[src/rtl/fifo_pkg.sv]
// Shared types and constants for sync_fifo and its read-side engine.
// Output buffer state encoding doubles as its occupancy count.
package fifo_pkg;

  localparam int DATA_WIDTH_DEF = 8;
  localparam int BUF_DEPTH      = 2;

  typedef enum logic [1:0] {
    BUF_EMPTY = 2'd0,
    BUF_ONE   = 2'd1,
    BUF_TWO   = 2'd2
  } buf_state_e;

  // True when a new pop this cycle still fits once everything lands.
  function automatic logic has_credit(
    input logic [1:0] level,
    input logic       inflight,
    input logic       acc
  );
    logic [2:0] used;
    logic [2:0] cap;
    used = {1'b0, level} + {2'b0, inflight};
    cap  = 3'(BUF_DEPTH) + {2'b0, acc};
    return used < cap;
  endfunction

endpackage

[src/rtl/stream_skid_buf.sv]
// Two-entry register buffer; d0 is always the oldest word.
// Simultaneous push and pop in ONE replaces the head on the same edge.
module stream_skid_buf
  import fifo_pkg::*;
#(
  parameter int DATA_WIDTH = DATA_WIDTH_DEF
) (
  input  logic                  clk,
  input  logic                  rst,
  input  logic                  clear,
  input  logic                  push,
  input  logic [DATA_WIDTH-1:0] din,
  input  logic                  pop,
  output logic [DATA_WIDTH-1:0] dout,
  output logic                  valid,
  output logic [1:0]            level
);

  buf_state_e            state_q;
  buf_state_e            state_d;
  logic [DATA_WIDTH-1:0] d0_q;
  logic [DATA_WIDTH-1:0] d1_q;

  // Occupancy register.
  always_ff @(posedge clk) begin
    if (rst) state_q <= BUF_EMPTY;
    else     state_q <= state_d;
  end

  // Next occupancy from push/pop; clear wins.
  always_comb begin
    state_d = state_q;
    unique case (state_q)
      BUF_EMPTY: if (push) state_d = BUF_ONE;
      BUF_ONE: begin
        if (push && !pop)      state_d = BUF_TWO;
        else if (pop && !push) state_d = BUF_EMPTY;
      end
      BUF_TWO: if (pop && !push) state_d = BUF_ONE;
      default: state_d = BUF_EMPTY;
    endcase
    if (clear) state_d = BUF_EMPTY;
  end

  // Data slots: fill head first, shift tail forward on pop.
  always_ff @(posedge clk) begin
    if (rst) begin
      d0_q <= '0;
      d1_q <= '0;
    end else if (!clear) begin
      if (push) begin
        if (state_q == BUF_EMPTY || (state_q == BUF_ONE && pop)) begin
          d0_q <= din;
        end else if (state_q == BUF_ONE) begin
          d1_q <= din;
        end else begin
          d0_q <= d1_q;
          d1_q <= din;
        end
      end else if (pop && state_q == BUF_TWO) begin
        d0_q <= d1_q;
      end
    end
  end

  // Credit logic upstream must never land a word into a full buffer.
  always_ff @(posedge clk) begin
    if (!rst) assert (!(push && state_q == BUF_TWO));
  end

  assign dout  = d0_q;
  assign valid = (state_q != BUF_EMPTY);
  assign level = state_q;

endmodule

[src/rtl/sync_fifo_stream_reader.sv]
// Read-side engine for sync_fifo: pops words and streams them out
// over valid/ready, hiding the one-cycle FIFO read latency.
module sync_fifo_stream_reader
  import fifo_pkg::*;
#(
  parameter int DATA_WIDTH = DATA_WIDTH_DEF,
  parameter int CNT_WIDTH  = 16
) (
  input  logic                  clk,
  input  logic                  rst,
  input  logic                  flush,
  output logic                  fifo_rd_en,
  input  logic                  fifo_empty,
  input  logic [DATA_WIDTH-1:0] fifo_rd_data,
  output logic                  m_valid,
  input  logic                  m_ready,
  output logic [DATA_WIDTH-1:0] m_data,
  output logic [1:0]            buf_level,
  output logic [CNT_WIDTH-1:0]  pop_count
);

  logic inflight_q;
  logic accept;

  assign accept = m_valid & m_ready;

  assign fifo_rd_en = ~fifo_empty & ~flush & ~rst &
                      has_credit(buf_level, inflight_q, accept);

  // A pop accepted this cycle delivers its data next cycle.
  always_ff @(posedge clk) begin
    if (rst) inflight_q <= 1'b0;
    else     inflight_q <= fifo_rd_en & ~fifo_empty;
  end

  // Delivered-word counter; survives flush, wraps naturally.
  always_ff @(posedge clk) begin
    if (rst)         pop_count <= '0;
    else if (accept) pop_count <= pop_count + CNT_WIDTH'(1);
  end

  // A word landing on the flush edge is dropped, not pushed.
  stream_skid_buf #(
    .DATA_WIDTH(DATA_WIDTH)
  ) u_buf (
    .clk  (clk),
    .rst  (rst),
    .clear(flush),
    .push (inflight_q & ~flush),
    .din  (fifo_rd_data),
    .pop  (accept),
    .dout (m_data),
    .valid(m_valid),
    .level(buf_level)
  );

endmodule

[config.mk]
export PLATFORM = ihp-sg13g2
export DESIGN_NAME = sync_fifo_stream_reader
export DESIGN_NICKNAME = d
export VERILOG_FILES = /design/src/rtl/fifo_pkg.sv /design/src/rtl/stream_skid_buf.sv /design/src/rtl/sync_fifo_stream_reader.sv
export SDC_FILE = /design/constraint.sdc
export NUM_CORES = 1
export LEC_CHECK = 0
export BUFFER_PORTS_ARGS = -buffer_cell sg13g2_buf_2
export CAP_MARGIN = 25
export CORE_UTILIZATION = 35
export DETAILED_ROUTE_END_ITERATION = 8
export MAX_ROUTING_LAYER = Metal4
export PLACE_DENSITY_LB_ADDON = 0.08
export SLEW_MARGIN = 0
export SYNTH_ARGS = -nofsm -noshare
export SYNTH_HDL_FRONTEND = slang
export SYNTH_HIERARCHICAL = 1
export SYNTH_SLANG_ARGS = --single-unit
[constraint.sdc]
create_clock -name clk -period 2.6 [get_ports clk]
set_clock_uncertainty 0.1 [all_clocks]
set_input_delay 0.39 -clock clk [delete_from_list [all_inputs] [get_ports clk]]
set_output_delay 0.39 -clock clk [all_outputs]
set_load 0.05 [all_outputs]
[ihp-sg13g2_excerpts/config.mk]
# Excerpt of ihp-sg13g2/config.mk
# The design's config.mk overrides what is set with ?=.
export DONT_USE_CELLS += \
sg13g2_lgcp_1 \
sg13g2_sighold \
sg13g2_slgcp_1 \
sg13g2_dfrbp_2
export IO_PLACER_V ?= Metal2
export IO_PLACER_H ?= Metal3
export CORE_MARGIN ?= 17.5
export PLACE_DENSITY ?= 0.65
export MIN_ROUTING_LAYER    ?= Metal2
export MAX_ROUTING_LAYER    ?= Metal5
[ihp-sg13g2_excerpts/tech.lef]
# Excerpt of ihp-sg13g2/lef/sg13g2_tech.lef
LAYER Metal1
  TYPE ROUTING ;
  DIRECTION HORIZONTAL ;
  PITCH 0.42 ;
  WIDTH 0.16 ;
END Metal1
LAYER Metal2
  TYPE ROUTING ;
  DIRECTION VERTICAL ;
  PITCH 0.48 ;
  WIDTH 0.20 ;
END Metal2
LAYER Metal3
  TYPE ROUTING ;
  DIRECTION HORIZONTAL ;
  PITCH 0.42 ;
  WIDTH 0.20 ;
END Metal3
LAYER Metal4
  TYPE ROUTING ;
  DIRECTION VERTICAL ;
  PITCH 0.48 ;
  WIDTH 0.20 ;
END Metal4
LAYER Metal5
  TYPE ROUTING ;
  DIRECTION HORIZONTAL ;
  PITCH 0.42 ;
  WIDTH 0.20 ;
END Metal5
# Excerpt of ihp-sg13g2/lef/sg13g2_stdcell.lef
SITE CoreSite
  CLASS CORE ;
  SIZE 0.48 BY 3.78 ;
END CoreSite
[ihp-sg13g2_excerpts/setRC.tcl]
# Excerpt of ihp-sg13g2/setRC.tcl
# Resistance in kohm and capacitance in pF, per um of wire. Final timing uses extracted values instead.
set_layer_rc -layer Metal2 -resistance 2.53519E-03 -capacitance 1.69121E-04
set_layer_rc -layer Metal3 -resistance 1.54329E-03 -capacitance 1.82832E-04
set_layer_rc -layer Metal4 -resistance 6.31424E-04 -capacitance 1.66454E-04
set_layer_rc -layer Metal5 -resistance 6.84051E-04 -capacitance 8.57431E-05
set_wire_rc -signal -resistance 2.07259E-03 -capacitance 1.73072E-04
set_wire_rc -clock -resistance 2.48603E-03 -capacitance 1.44812E-04
[ihp-sg13g2_excerpts/cells.lib]
/* Parts of the Liberty data used for synthesis and timing (excerpt, values as in the source). It
   holds, for a selection of cell families, the type with the most instances after synthesis of run
   1. It also covers part of the worst setup path after layout of run 1. Delay tables are given for
   some arcs of that path, cut to the rows and columns near its slews and loads. The other tables
   are samples, cut to their first index points. Everything else is left out. */
/* ihp-sg13g2/lib/sg13g2_stdcell_typ_1p20V_25C.lib */
library (sg13g2_stdcell_typ_1p20V_25C) {
  delay_model : table_lookup;
  capacitive_load_unit (1,pf);
  leakage_power_unit : "1pW";
  time_unit : "1ns";
  voltage_unit : "1V";
  nom_temperature : 25;
  nom_voltage : 1.2;
  operating_conditions (sg13g2_stdcell_typ_1p20V_25C) {
    process : 1;
    temperature : 25;
    voltage : 1.2;
  }
  power_lut_template (POWER_7x7ds1) {
    variable_1 : input_transition_time;
    variable_2 : total_output_net_capacitance;
  }
  lu_table_template (TIMING_DELAY_7x7ds1) {
    variable_1 : input_net_transition;
    variable_2 : total_output_net_capacitance;
  }
  power_lut_template (passive_POWER_7x1ds1) {
    variable_1 : input_transition_time;
  }
  cell (sg13g2_a21oi_1) {
    area : 9.072;
    cell_leakage_power : 114.477;
    pin (Y) {
      direction : "output";
      function : "!((A1*A2)+B1)";
      max_capacitance : 0.3;
      timing () {
        related_pin : "A2";
        timing_sense : negative_unate;
        timing_type : combinational;
        cell_fall (TIMING_DELAY_7x7ds1) {
          index_1 ("0.0186, 0.0966");
          index_2 ("0.001, 0.0234, 0.039");
          values ( \
            "0.0437264, 0.138243, 0.202253", \
            "0.0725252, 0.175583, 0.240124" \
          );
        }
      }
      internal_power () {
        related_pin : "B1";
        rise_power (POWER_7x7ds1) {
          index_1 ("0.0186, 0.0966");
          index_2 ("0.001, 0.0234, 0.039");
          values ( \
            "0.00220478, 0.00264468, 0.0026041", \
            "0.00214634, 0.00240001, 0.00244723" \
          );
        }
      }
    }
    pin (A1) {
      direction : "input";
      capacitance : 0.00301392;
    }
    pin (A2) {
      direction : "input";
      capacitance : 0.00304949;
    }
    pin (B1) {
      direction : "input";
      capacitance : 0.00287829;
    }
  }
  cell (sg13g2_buf_2) {
    area : 9.072;
    pin (X) {
      direction : "output";
      function : "A";
      max_capacitance : 0.6;
      timing () {
        related_pin : "A";
        timing_sense : positive_unate;
        timing_type : combinational;
        cell_rise (TIMING_DELAY_7x7ds1) {
          index_1 ("0.0966, 0.174");
          index_2 ("0.0468, 0.078");
          values ( \
            "0.164723, 0.20844", \
            "0.190429, 0.234213" \
          );
        }
      }
    }
    pin (A) {
      direction : "input";
      capacitance : 0.00261926;
    }
  }
  cell (sg13g2_dfrbpq_1) {
    area : 48.9888;
    cell_leakage_power : 510.516;
    pin (Q) {
      direction : "output";
      function : "IQ";
      max_capacitance : 0.3;
    }
    pin (CLK) {
      direction : "input";
      capacitance : 0.00276968;
      internal_power () {
        rise_power (passive_POWER_7x1ds1) {
          index_1 ("0.0186, 0.0966");
          values ( \
            "0.0110468, 0.0106605" \
          );
        }
      }
    }
    pin (D) {
      direction : "input";
      capacitance : 0.00141962;
    }
    pin (RESET_B) {
      direction : "input";
      capacitance : 0.00508666;
    }
    ff (IQ,IQN) {
      clear : "RESET_B'";
      clocked_on : "CLK";
      next_state : "D";
    }
  }
  cell (sg13g2_nand2_1) {
    area : 7.2576;
    cell_leakage_power : 81.2456;
    pin (Y) {
      direction : "output";
      function : "!(A*B)";
      max_capacitance : 0.3;
      timing () {
        related_pin : "A";
        timing_sense : negative_unate;
        timing_type : combinational;
        cell_rise (TIMING_DELAY_7x7ds1) {
          index_1 ("0.0966, 0.174, 0.3294");
          index_2 ("0.001, 0.0234");
          values ( \
            "0.0437056, 0.129513", \
            "0.0541793, 0.163308", \
            "0.0673349, 0.215685" \
          );
        }
      }
    }
    pin (A) {
      direction : "input";
      capacitance : 0.00288593;
    }
    pin (B) {
      direction : "input";
      capacitance : 0.00297812;
    }
  }
  cell (sg13g2_nor4_1) {
    area : 10.8864;
    pin (Y) {
      direction : "output";
      function : "!(A+B+C+D)";
      max_capacitance : 0.3;
      timing () {
        related_pin : "D";
        timing_sense : negative_unate;
        timing_type : combinational;
        cell_rise (TIMING_DELAY_7x7ds1) {
          index_1 ("0.0186, 0.0966");
          index_2 ("0.001, 0.0234");
          values ( \
            "0.0712824, 0.340684", \
            "0.0957404, 0.36616" \
          );
        }
      }
    }
    pin (A) {
      direction : "input";
      capacitance : 0.00298675;
    }
    pin (B) {
      direction : "input";
      capacitance : 0.003003;
    }
    pin (C) {
      direction : "input";
      capacitance : 0.00297233;
    }
    pin (D) {
      direction : "input";
      capacitance : 0.00283259;
    }
  }
  cell (sg13g2_o21ai_1) {
    area : 9.072;
    pin (Y) {
      direction : "output";
      function : "!((A1+A2)*B1)";
      max_capacitance : 0.3;
      timing () {
        related_pin : "A2";
        timing_sense : negative_unate;
        timing_type : combinational;
        cell_rise (TIMING_DELAY_7x7ds1) {
          index_1 ("0.0186, 0.0966");
          index_2 ("0.001, 0.0234");
          values ( \
            "0.0584838, 0.216364", \
            "0.0878974, 0.251992" \
          );
        }
      }
    }
    pin (A1) {
      direction : "input";
      capacitance : 0.00337155;
    }
    pin (A2) {
      direction : "input";
      capacitance : 0.0033406;
    }
    pin (B1) {
      direction : "input";
      capacitance : 0.00320963;
    }
  }
}
After elaboration in Yosys (flattened, before gate mapping)
Cells that the tools add are included.
Widths: inputs -> output; s select.
Word-level totals
  latch bits: 0
  bits of input ports: 13
  memory bits (writable): 0
  memories kept: 0
  ROM bits: 0
  flip-flop bits (word level): 35
  output and inout port bits: 28
  logic and storage cells: 48
Cells by class
  multipliers: 0
  reduce and logical (&&, ||, !) cells: 14
  eq/ne operators: 6
  add/subtract/negate cells: 3
  bitwise operators: 10
  divide/modulo/power cells: 0
  muxes and demuxes: 9
  shifts and indexed selects: 0
  $lt $le $gt $ge: 1
Operators by type and width (number)
  $mux 8: 4
  $add 16x1->16 const B: 1
  $reduce_and 3->1: 3
  $mux 2: 4
  $and 1x1->1: 6
  $pmux 2 s3: 1
  $logic_and 1x1->1: 4
  $ne 2x1->1 const B: 2
  $not 1->1: 4
  $reduce_bool 2->1: 2
  $add 2x1->3: 1
  $add 2x1->3 const A: 1
  $lt 3x3->1: 1
  $ne 3x1->1 const B: 1
  $ne 3x3->1 const B: 1
  $eq 2x1->1 const B: 1
  $eq 2x2->1 const B: 1
  $logic_not 1->1: 2
  $logic_not 2->1: 1
  $reduce_or 2->1: 1
  $logic_or 1x1->1: 1

Logic depth before layout (Yosys ltp)
Gate-level depths: netlist of run 1.
  depth in word-level cells: 7
  gate-level depth with buffers: 10
  mapped depth without buffers: 8

Modules after synthesis
Netlist of run 1, hierarchy kept.
By module, submodules not included
  stream_skid_buf: cells each 115, seq. area each 881.8 um2, times used 1, area an instance 1750.9 um2
  sync_fifo_stream_reader: cells each 90, seq. area each 832.8 um2, times used 1, area an instance 1580.3 um2

Worst setup path after synthesis of run 1
Ideal clock, no wire load.
  kind: register to output
  from: register u_buf.state_q[1] (netlist: u_buf/level[1])
  to: output fifo_rd_en
  buffers on the path: 0
  path slack: 0.395 ns
  arrival time: 1.715 ns
  data required time: 2.110 ns
  stages on the path, launching flop included: 7
  cell sequence: dfrbpq_1 -> inv_1 -> nand2_1 -> nand2_1 -> o21ai_1 -> a21oi_1 -> nor4_1
Between the ends
  cells in the longest elaborated chain, start to end: 5
  elaborated cells between the ends (all ways): 6
  classes of those cells: add/sub: 2; order compare: 1; bitwise: 2; reduce/logical: 1
RTL lines
  start, declared: RTL line stream_skid_buf.sv:19  | buf_state_e state_q;
  start signal, assigned: RTL line stream_skid_buf.sv:27  | else state_q <= state_d;
  $reduce_bool 2->1: RTL line stream_skid_buf.sv:72  | assign valid = (state_q != BUF_EMPTY);
  via m_valid: RTL line sync_fifo_stream_reader.sv:15  | output logic m_valid,
  $and 1x1->1: RTL line sync_fifo_stream_reader.sv:25  | assign accept = m_valid & m_ready;
  $add 2x1->3: RTL line fifo_pkg.sv:23  | cap = 3'(BUF_DEPTH) + {2'b0, acc};
  $lt 3x3->1: RTL line fifo_pkg.sv:24  | return used < cap;
  $and 1x1->1: RTL line sync_fifo_stream_reader.sv:27  | assign fifo_rd_en = ~fifo_empty & ~flush & ~rst &
  end, declared: RTL line sync_fifo_stream_reader.sv:12  | output logic fifo_rd_en,
The timed path passes the listed nets, and every way through them passes these cells.

Worst setup path after layout of run 1
  from: register u_buf.state_q[1] (netlist: u_buf/level[1])
  to: output fifo_rd_en
Between the ends
  cells in the longest elaborated chain, start to end: 5
  elaborated cells between the ends (all ways): 6
  classes of those cells: add/sub: 2; order compare: 1; bitwise: 2; reduce/logical: 1
RTL lines (RTL line)
  $reduce_bool 2->1: stream_skid_buf.sv:72
  $and 1x1->1: sync_fifo_stream_reader.sv:25
  $add 2x1->3: fifo_pkg.sv:23
  $lt 3x3->1 (*): fifo_pkg.sv:24
  $and 1x1->1 (*): sync_fifo_stream_reader.sv:27
Every way passes the cells marked *; elsewhere a longest branch is shown, timed or not.

The excerpt's cells in the synthesized netlist of run 1
Cells by type
  dfrbpq_1: number 35, area of all instances 1714.6 um2
  a21oi_1: number 32, area of all instances 290.3 um2
  nand2_1: number 23, area of all instances 166.9 um2
  o21ai_1: number 8, area of all instances 72.6 um2
  nor4_1: number 2, area of all instances 21.8 um2
  buf_2: number 2, area of all instances 18.1 um2
  types not in the excerpt (27): number 103, area of all instances 1046.9 um2
  total: number 205, area of all instances 3331.2 um2

Worst setup path after layout of run 1, arc by arc
With extracted wires. A load is pins plus wire; the timer also models wire resistance, so a delay can differ from the table's value at that load.
Launch
  kind: register to output
  launch clock arrival: 0.2243 ns
Arcs
  dfrbpq_1: timing arc CLK->Q, transitions rise->rise, wire delay to the input 0.0000 ns, slew at the input 0.0414 ns, output load 0.0329 pF, cell delay 0.2591 ns, output arrival 0.4834 ns
  inv_1: timing arc A->Y, transitions rise->fall, wire delay to the input 0.0001 ns, slew at the input 0.1389 ns, output load 0.0234 pF, cell delay 0.1362 ns, output arrival 0.6197 ns
  nand2_1: timing arc A->Y, transitions fall->rise, wire delay to the input 0.0001 ns, slew at the input 0.0976 ns, output load 0.0117 pF, cell delay 0.0847 ns, output arrival 0.7046 ns
  nand2_1: timing arc A->Y, transitions rise->fall, wire delay to the input 0.0001 ns, slew at the input 0.0687 ns, output load 0.0107 pF, cell delay 0.0906 ns, output arrival 0.7952 ns
  o21ai_1: timing arc A2->Y, transitions fall->rise, wire delay to the input 0.0001 ns, slew at the input 0.0773 ns, output load 0.0039 pF, cell delay 0.1014 ns, output arrival 0.8968 ns
  a21oi_1: timing arc A2->Y, transitions rise->fall, wire delay to the input 0.0000 ns, slew at the input 0.0811 ns, output load 0.0069 pF, cell delay 0.0937 ns, output arrival 0.9905 ns
  nor4_1: timing arc D->Y, transitions fall->rise, wire delay to the input 0.0000 ns, slew at the input 0.0634 ns, output load 0.0037 pF, cell delay 0.1178 ns, output arrival 1.1084 ns
  buf_2: timing arc A->X, transitions rise->rise, wire delay to the input 0.0000 ns, slew at the input 0.1259 ns, output load 0.0530 pF, cell delay 0.1826 ns, output arrival 1.2910 ns
End of the path
  arrival time: 1.2917 ns
  data required time: 2.1100 ns
  path slack: 0.8183 ns

==> results of run 1 <==
## cells in the mapped netlist (all sizes together)
| cell | count | area share [%] |
|---|---|---|
| inv | 15 | 2.5 |
| a221oi | 8 | 3.5 |
| and3 | 2 | 0.76 |
| or3 | 4 | 1.5 |
| o21ai | 8 | 2.2 |
| a21o | 3 | 1.1 |
| and2 | 3 | 0.82 |
| tiehi | 2 | 0.44 |
| nor3 | 5 | 1.6 |
| nor2 | 21 | 4.7 |
| xor2 | 4 | 1.7 |
| nand3 | 4 | 1.1 |
| mux2 | 2 | 1.1 |
| nand3b | 1 | 0.38 |
| buf | 12 | 4.1 |
| nand2 | 23 | 5.0 |
| a21oi | 33 | 9.2 |
| nand4 | 1 | 0.33 |
| xnor2 | 5 | 2.2 |
| nor4 | 2 | 0.65 |
| a22oi | 1 | 0.33 |
| dfrbpq | 35 | 51 |
| and4 | 2 | 0.87 |
| nor2b | 7 | 2.0 |
| nand2b | 2 | 0.54 |
## kinds of logic after synthesis
group                  synth area share [%]
AND/OR/NAND/NOR                        20.3
AO/OA/AOI/OAI                          16.3
flip-flops                             51.5
buffers and inverters                  6.54
XOR/XNOR                               3.92
multiplexers                           1.09
other                                 0.436
## report_power, final
group          internal, uW  total [uW]  switching [uW]
clock network           132         263             130
registers               731         732            1.14
logic                  11.8        39.4            27.6
total                   875        1030             159
## stage by stage
step | cells | hold WS (ns) | utilization [%] | setup slack [ns] | power [uW]
3_5_place_dp | 276 | 0.194 | 42.2 | 0.963 | 780
6_report | 290 | 0.193 | 44.0 | 0.818 | 1030
4_1_cts | 290 | 0.184 | 44.0 | 0.824 | 1050
3_3_place_gp | 276 | 0.188 | 42.2 | 0.947 | 781
5_1_grt | 290 | 0.177 | 44.0 | 0.656 | 1080
2_1_floorplan | 238 | 0.178 | - | 0.395 | 765
## routing by layer
layer	GRT usage, %	vias up	share of wire [%]
Metal2	13.3	672	56
Metal1	-	858	-
Metal4	0	0	0.083
Metal5	-	-	0
Metal3	8.09	2	43
## state kept, by name, summed over array words and instances, names as in the netlist
name         flops
u_buf/level      2
u_buf/d1_q       8
inflight_q       1
pop_count       16
u_buf/dout       8
## cells in the final DEF (no fill, tap or decap), types with 4 or more instances in the layout
cell type	instances
nand2_1	23
o21ai_1	8
buf_1	10
nor2b_1	6
buf_2	40
a21oi_1	32
dfrbpq_1	35
xnor2_1	5
tiehi	35
or3_1	4
inv_1	20
buf_4	9
nor3_1	4
nand3_1	4
xor2_1	4
a221oi_1	8
nor2_1	20
## worst paths after layout
check,start,to,slack (ns)
max reg2reg,u_buf/level[1]$_SDFFE_PP0P_,pop_count[12]$_SDFFE_PP0P_,0.96
min,fifo_empty,inflight_q$_SDFF_PP0_,0.19
max,u_buf/level[1]$_SDFFE_PP0P_,fifo_rd_en,0.82
min reg2reg,u_buf/d1_q[6]$_SDFFE_PP0P_,u_buf/d1_q[6]$_SDFFE_PP0P_,0.20
## final cells by class
| class | instances | area (sq um) |
|---|---|---|
| inverter | 15 | 81.6 |
| fill | 605 | 5130 |
| clock buffer | 9 | 131 |
| tie | 35 | 254 |
| multi-input combinational | 141 | 1380 |
| sequential | 35 | 1710 |
| clock inverter | 5 | 27.2 |
| timing repair buffer | 50 | 435 |
==> results_dict.tcl, run 1 <==
set metrics [dict create \
    rsz0062_at_grt "no" \
    cts_tree "built" \
    postCtsHoldBufs 0 \
    cts_setup_buffers 0 \
    reg2regPathDepth 7 \
    portBuffers 40 \
    yosysWarnings 4 \
    finalHoldViolCount 0 \
    io_pins 41 \
    hold_depth 2 \
    dr_total_vias 1532 \
    antenna_found_initial 0 \
    end_kind "primary output" \
    clk_pin_slew_ns 0.04 \
    grt-ovfl-total 0 \
    leakage_uw 0.328 \
    die_w_microns 133 \
    wl_metal3_mm 2.62 \
    wl_mm 6.03 \
    seq_area_frac_synth_pct 51.5 \
    drt_iter0_drc 47 \
    metal2Wirelength_mm 3.41 \
    required_ns 2.11 \
    relSlewSlack_pct 85.2 \
    grt_start_max_net_pins 9 \
    nNetsFinal 300 \
    drive_above_1_share_pct 18.6 \
    htree_levels 3 \
    synth_seq_cells 35 \
    maxCapViolCount 0 \
    powerDensity_nw_per_um2 257 \
    hold_class "input pin to flop" \
    grt_use_total_pct 7.23 \
    vdd_drop_max_uv 6920 \
    syn-cell-area_sq_um 3330 \
    dr.pass1.iters 4 \
    die_y_microns 133 \
    dp_hpwl_mm 4.65 \
    core-area_sq_um 9160 \
    final_area_sq_um 4030 \
    initial_core_util_pct 36.4 \
    cts_root_buf "buf_4" \
    crit_buf_inv 2 \
    worstSetupPathType "flop to primary output" \
    cpMaxStageDelayCell "dfrbpq_1" \
    max_freq_ghz 0.561 \
    place_congestion 0.579 \
    syn2layout_area_growth_pct 20.9 \
    postSynthCellCount 205 \
    die-area_sq_um 17600 \
    crit_top_cell "nand2_1" \
    slew_viol_final 0 \
    num_antenna_cells 0 \
    cp_max_fo 7 \
    drv_fanout 0 \
    drc 0 \
    ant_nets 0 \
    wl_per_cell_microns 20.8 \
    cts_resized 0 \
    cts.sinks 35 \
    arrival_ns 1.29 \
    placed_cell_area_sq_um 3870 \
    period_share_pct 68.5 \
    dr_wl_metal4_microns 5 \
    cts_buffers 9 \
    grt_pass1_wl_mm 10.0 \
    crit_cells 7 \
    viasPerCell 5.28 \
    grt_pass1_vias 1730 \
    ys_types 33 \
    insertion_delay_ns 0.22 \
    fin_crit_ns 1.78 \
    synth_area_per_cell_sq_um 16.2 \
    finalSetupViolations 0 \
    tightestPinTransition_ns 0.371 \
    outcome "completed" \
    tns_ns 0 \
    worstPathCellList "inv_1, nand2_1, nand2_1, o21ai_1, a21oi_1, nor4_1, buf_2" \
    taps 0 \
    clockBufferDepth 2 \
    std_cell_rows 25 \
    slowest_delay_ns 0.26 \
    crit_path_start_kind "flop" \
    crit_family "buffers and inverters" \
]
Note: power is estimated with default switching activity, not from simulation.
==> inputs of run 2 (changes only) <==
- clock period: 2.6 -> 1.55 ns (I/O delays scaled with it)
==> results_dict.tcl, run 2 (synthesis gave the netlist of run 1 again) <==
set metrics [dict create \
    outcome "completed" \
    dr_total_vias 1559 \
    crit_buf_inv 2 \
    multiInputGateArea_sq_um 1410 \
    die_w_microns 133 \
    grt_start_max_net_pins 9 \
    fin_crit_ns 1.44 \
    hold_class "input pin to flop" \
    regMostFlops "pop_count" \
    n_fill_cell 594 \
    cpMaxStageDelayCell "dfrbpq_2" \
    vdd_drop_max_uv 13600 \
    mostFrequentLayoutCells "buf_2 (39), tiehi (35), dfrbpq_1 (33)" \
    maxCapViolCount 0 \
    antenna_found_initial 0 \
    slew_viol_final 0 \
    relSlewSlack_pct 90.4 \
    crit_top_cell "nand2_2" \
    place_congestion 0.600 \
    wl_metal3_mm 2.67 \
    hold_depth 2 \
    drv_fanout 0 \
    crit_path_start_kind "flop" \
    dp_hpwl_mm 4.54 \
    wl_mm 6.13 \
    rsz0062_at_grt "no" \
    regArea_sq_um 1720 \
    postCtsHoldBufs 0 \
    tightestPinTransition_ns 0.241 \
    drive_above_1_share_pct 20.4 \
    io_pins 41 \
    die-area_sq_um 17600 \
    syn2layout_area_growth_pct 25.4 \
    arrival_ns 1.11 \
    core-area_sq_um 9160 \
    clk_pin_slew_ns 0.04 \
    tns_ns 0 \
    end_kind "primary output" \
    htree_levels 3 \
    std_cell_rows 25 \
    grt_pass1_wl_mm 9.48 \
    crit_family "simple AND/OR/NAND/NOR gates" \
    dr_wl_metal4_microns 60 \
    required_ns 1.22 \
    dr.pass1.iters 4 \
    insertion_delay_ns 0.23 \
    ant_nets 0 \
    cts_tree "built" \
    grt_use_total_pct 6.89 \
    cts.sinks 35 \
    max_freq_ghz 0.695 \
    grt_pass1_vias 1555 \
    grt-ovfl-total 0 \
    nNetsFinal 314 \
    finalSetupViolations 0 \
    mostFrequentLayoutCell "buf_2" \
    viasPerCell 5.13 \
    placed_cell_area_sq_um 3910 \
    period_share_pct 92.9 \
    reg2regPathDepth 10 \
    metal2Wirelength_mm 3.40 \
    place_inst 279 \
    drc 0 \
    slowest_delay_ns 0.22 \
    drt_iter0_drc 79 \
    cts_root_buf "buf_4" \
    final_util_pct 45.6 \
    r2r_slack_ns 0.14 \
    portBuffers 40 \
    final_cell_count_no_fill 304 \
    wl_per_cell_microns 20.2 \
    crit_cells 7 \
    worstSetupPathType "flop to primary output" \
    powerDensity_nw_per_um2 417 \
    taps 0 \
    initial_core_util_pct 36.4 \
    clockBufferDepth 2 \
    cp_max_fo 5 \
    num_antenna_cells 0 \
    die_y_microns 133 \
    largest_reg_flops 16 \
    worstPathCellList "inv_4, nand2_2, nand2_2, o21ai_1, a21oi_2, nor4_2, buf_8" \
    leakage_uw 0.321 \
    cts_buffers 9 \
    holdWs_ns 0.0396 \
    final_area_sq_um 4180 \
    finalHoldViolCount 0 \
]
==> run 2: cell types whose count changed in the layout (fill, tap and decap cells not counted), sizes merged <==
cell and change:
buf +14
==> run 2: final cells by class <==
cell class              count  share of cell area, %
flip-flops and latches     35                   41.1
multi-input cells         141                   33.7
repair buffers             64                   13.2
tie cells                  35                   6.08
clock buffers               9                   3.13
inverters                  15                   2.13
clock inverters             5                  0.651
==> run 2: worst reg2reg max path: cells and delay by family (launching register included) <==
kind | cells | stage delay [ns]
buf+inv | 4 | 0.36
compound gates | 3 | 0.32
simple gates | 3 | 0.27
flops | 1 | 0.21
==> run 2: per-layer routing <==
layer   share of wire [%]  GRT usage (%)  up-vias
Metal5                  0              -        -
Metal4               0.98              0        0
Metal3                 44           7.75       13
Metal2                 55           12.6      662
Metal1                  -              -      884
==> run 2: power by group <==
part	internal, uW	total [uW]	switching [uW]
Clock	222	442	220
Sequential	1230	1230	1.84
Combinational	21.9	69.8	47.9
Total	1470	1740	270
==> run 2: worst paths after layout <==
kind                                                  start                         end
worst max-delay path            u_buf/level[1]$_SDFFE_PP0P_                  fifo_rd_en
worst min register to register   u_buf/d1_q[2]$_SDFFE_PP0P_  u_buf/d1_q[2]$_SDFFE_PP0P_
worst min-delay path                             fifo_empty       inflight_q$_SDFF_PP0_
worst max register to register  u_buf/level[1]$_SDFFE_PP0P_  u_buf/dout[3]$_SDFFE_PP0P_
==> run 2: timing repair <==
| item | in CTS | in global routing |
|---|---|---|
| endpoints found under the setup margin | 0 | 3 |
| resized for setup | 0 | 6 |
| setup buffers | 0 | 11 |
==> run 2: stage by stage <==
| step | setup slack, ns | total power [uW] |
|---|---|---|
| after global placement | 0.165 | 1310 |
| after global routing | 0.00399 | 1810 |
| final | 0.110 | 1740 |
| after floorplan | 0.0252 | 1280 |
| after detailed placement | 0.133 | 1310 |
| after CTS | 0.00598 | 1760 |
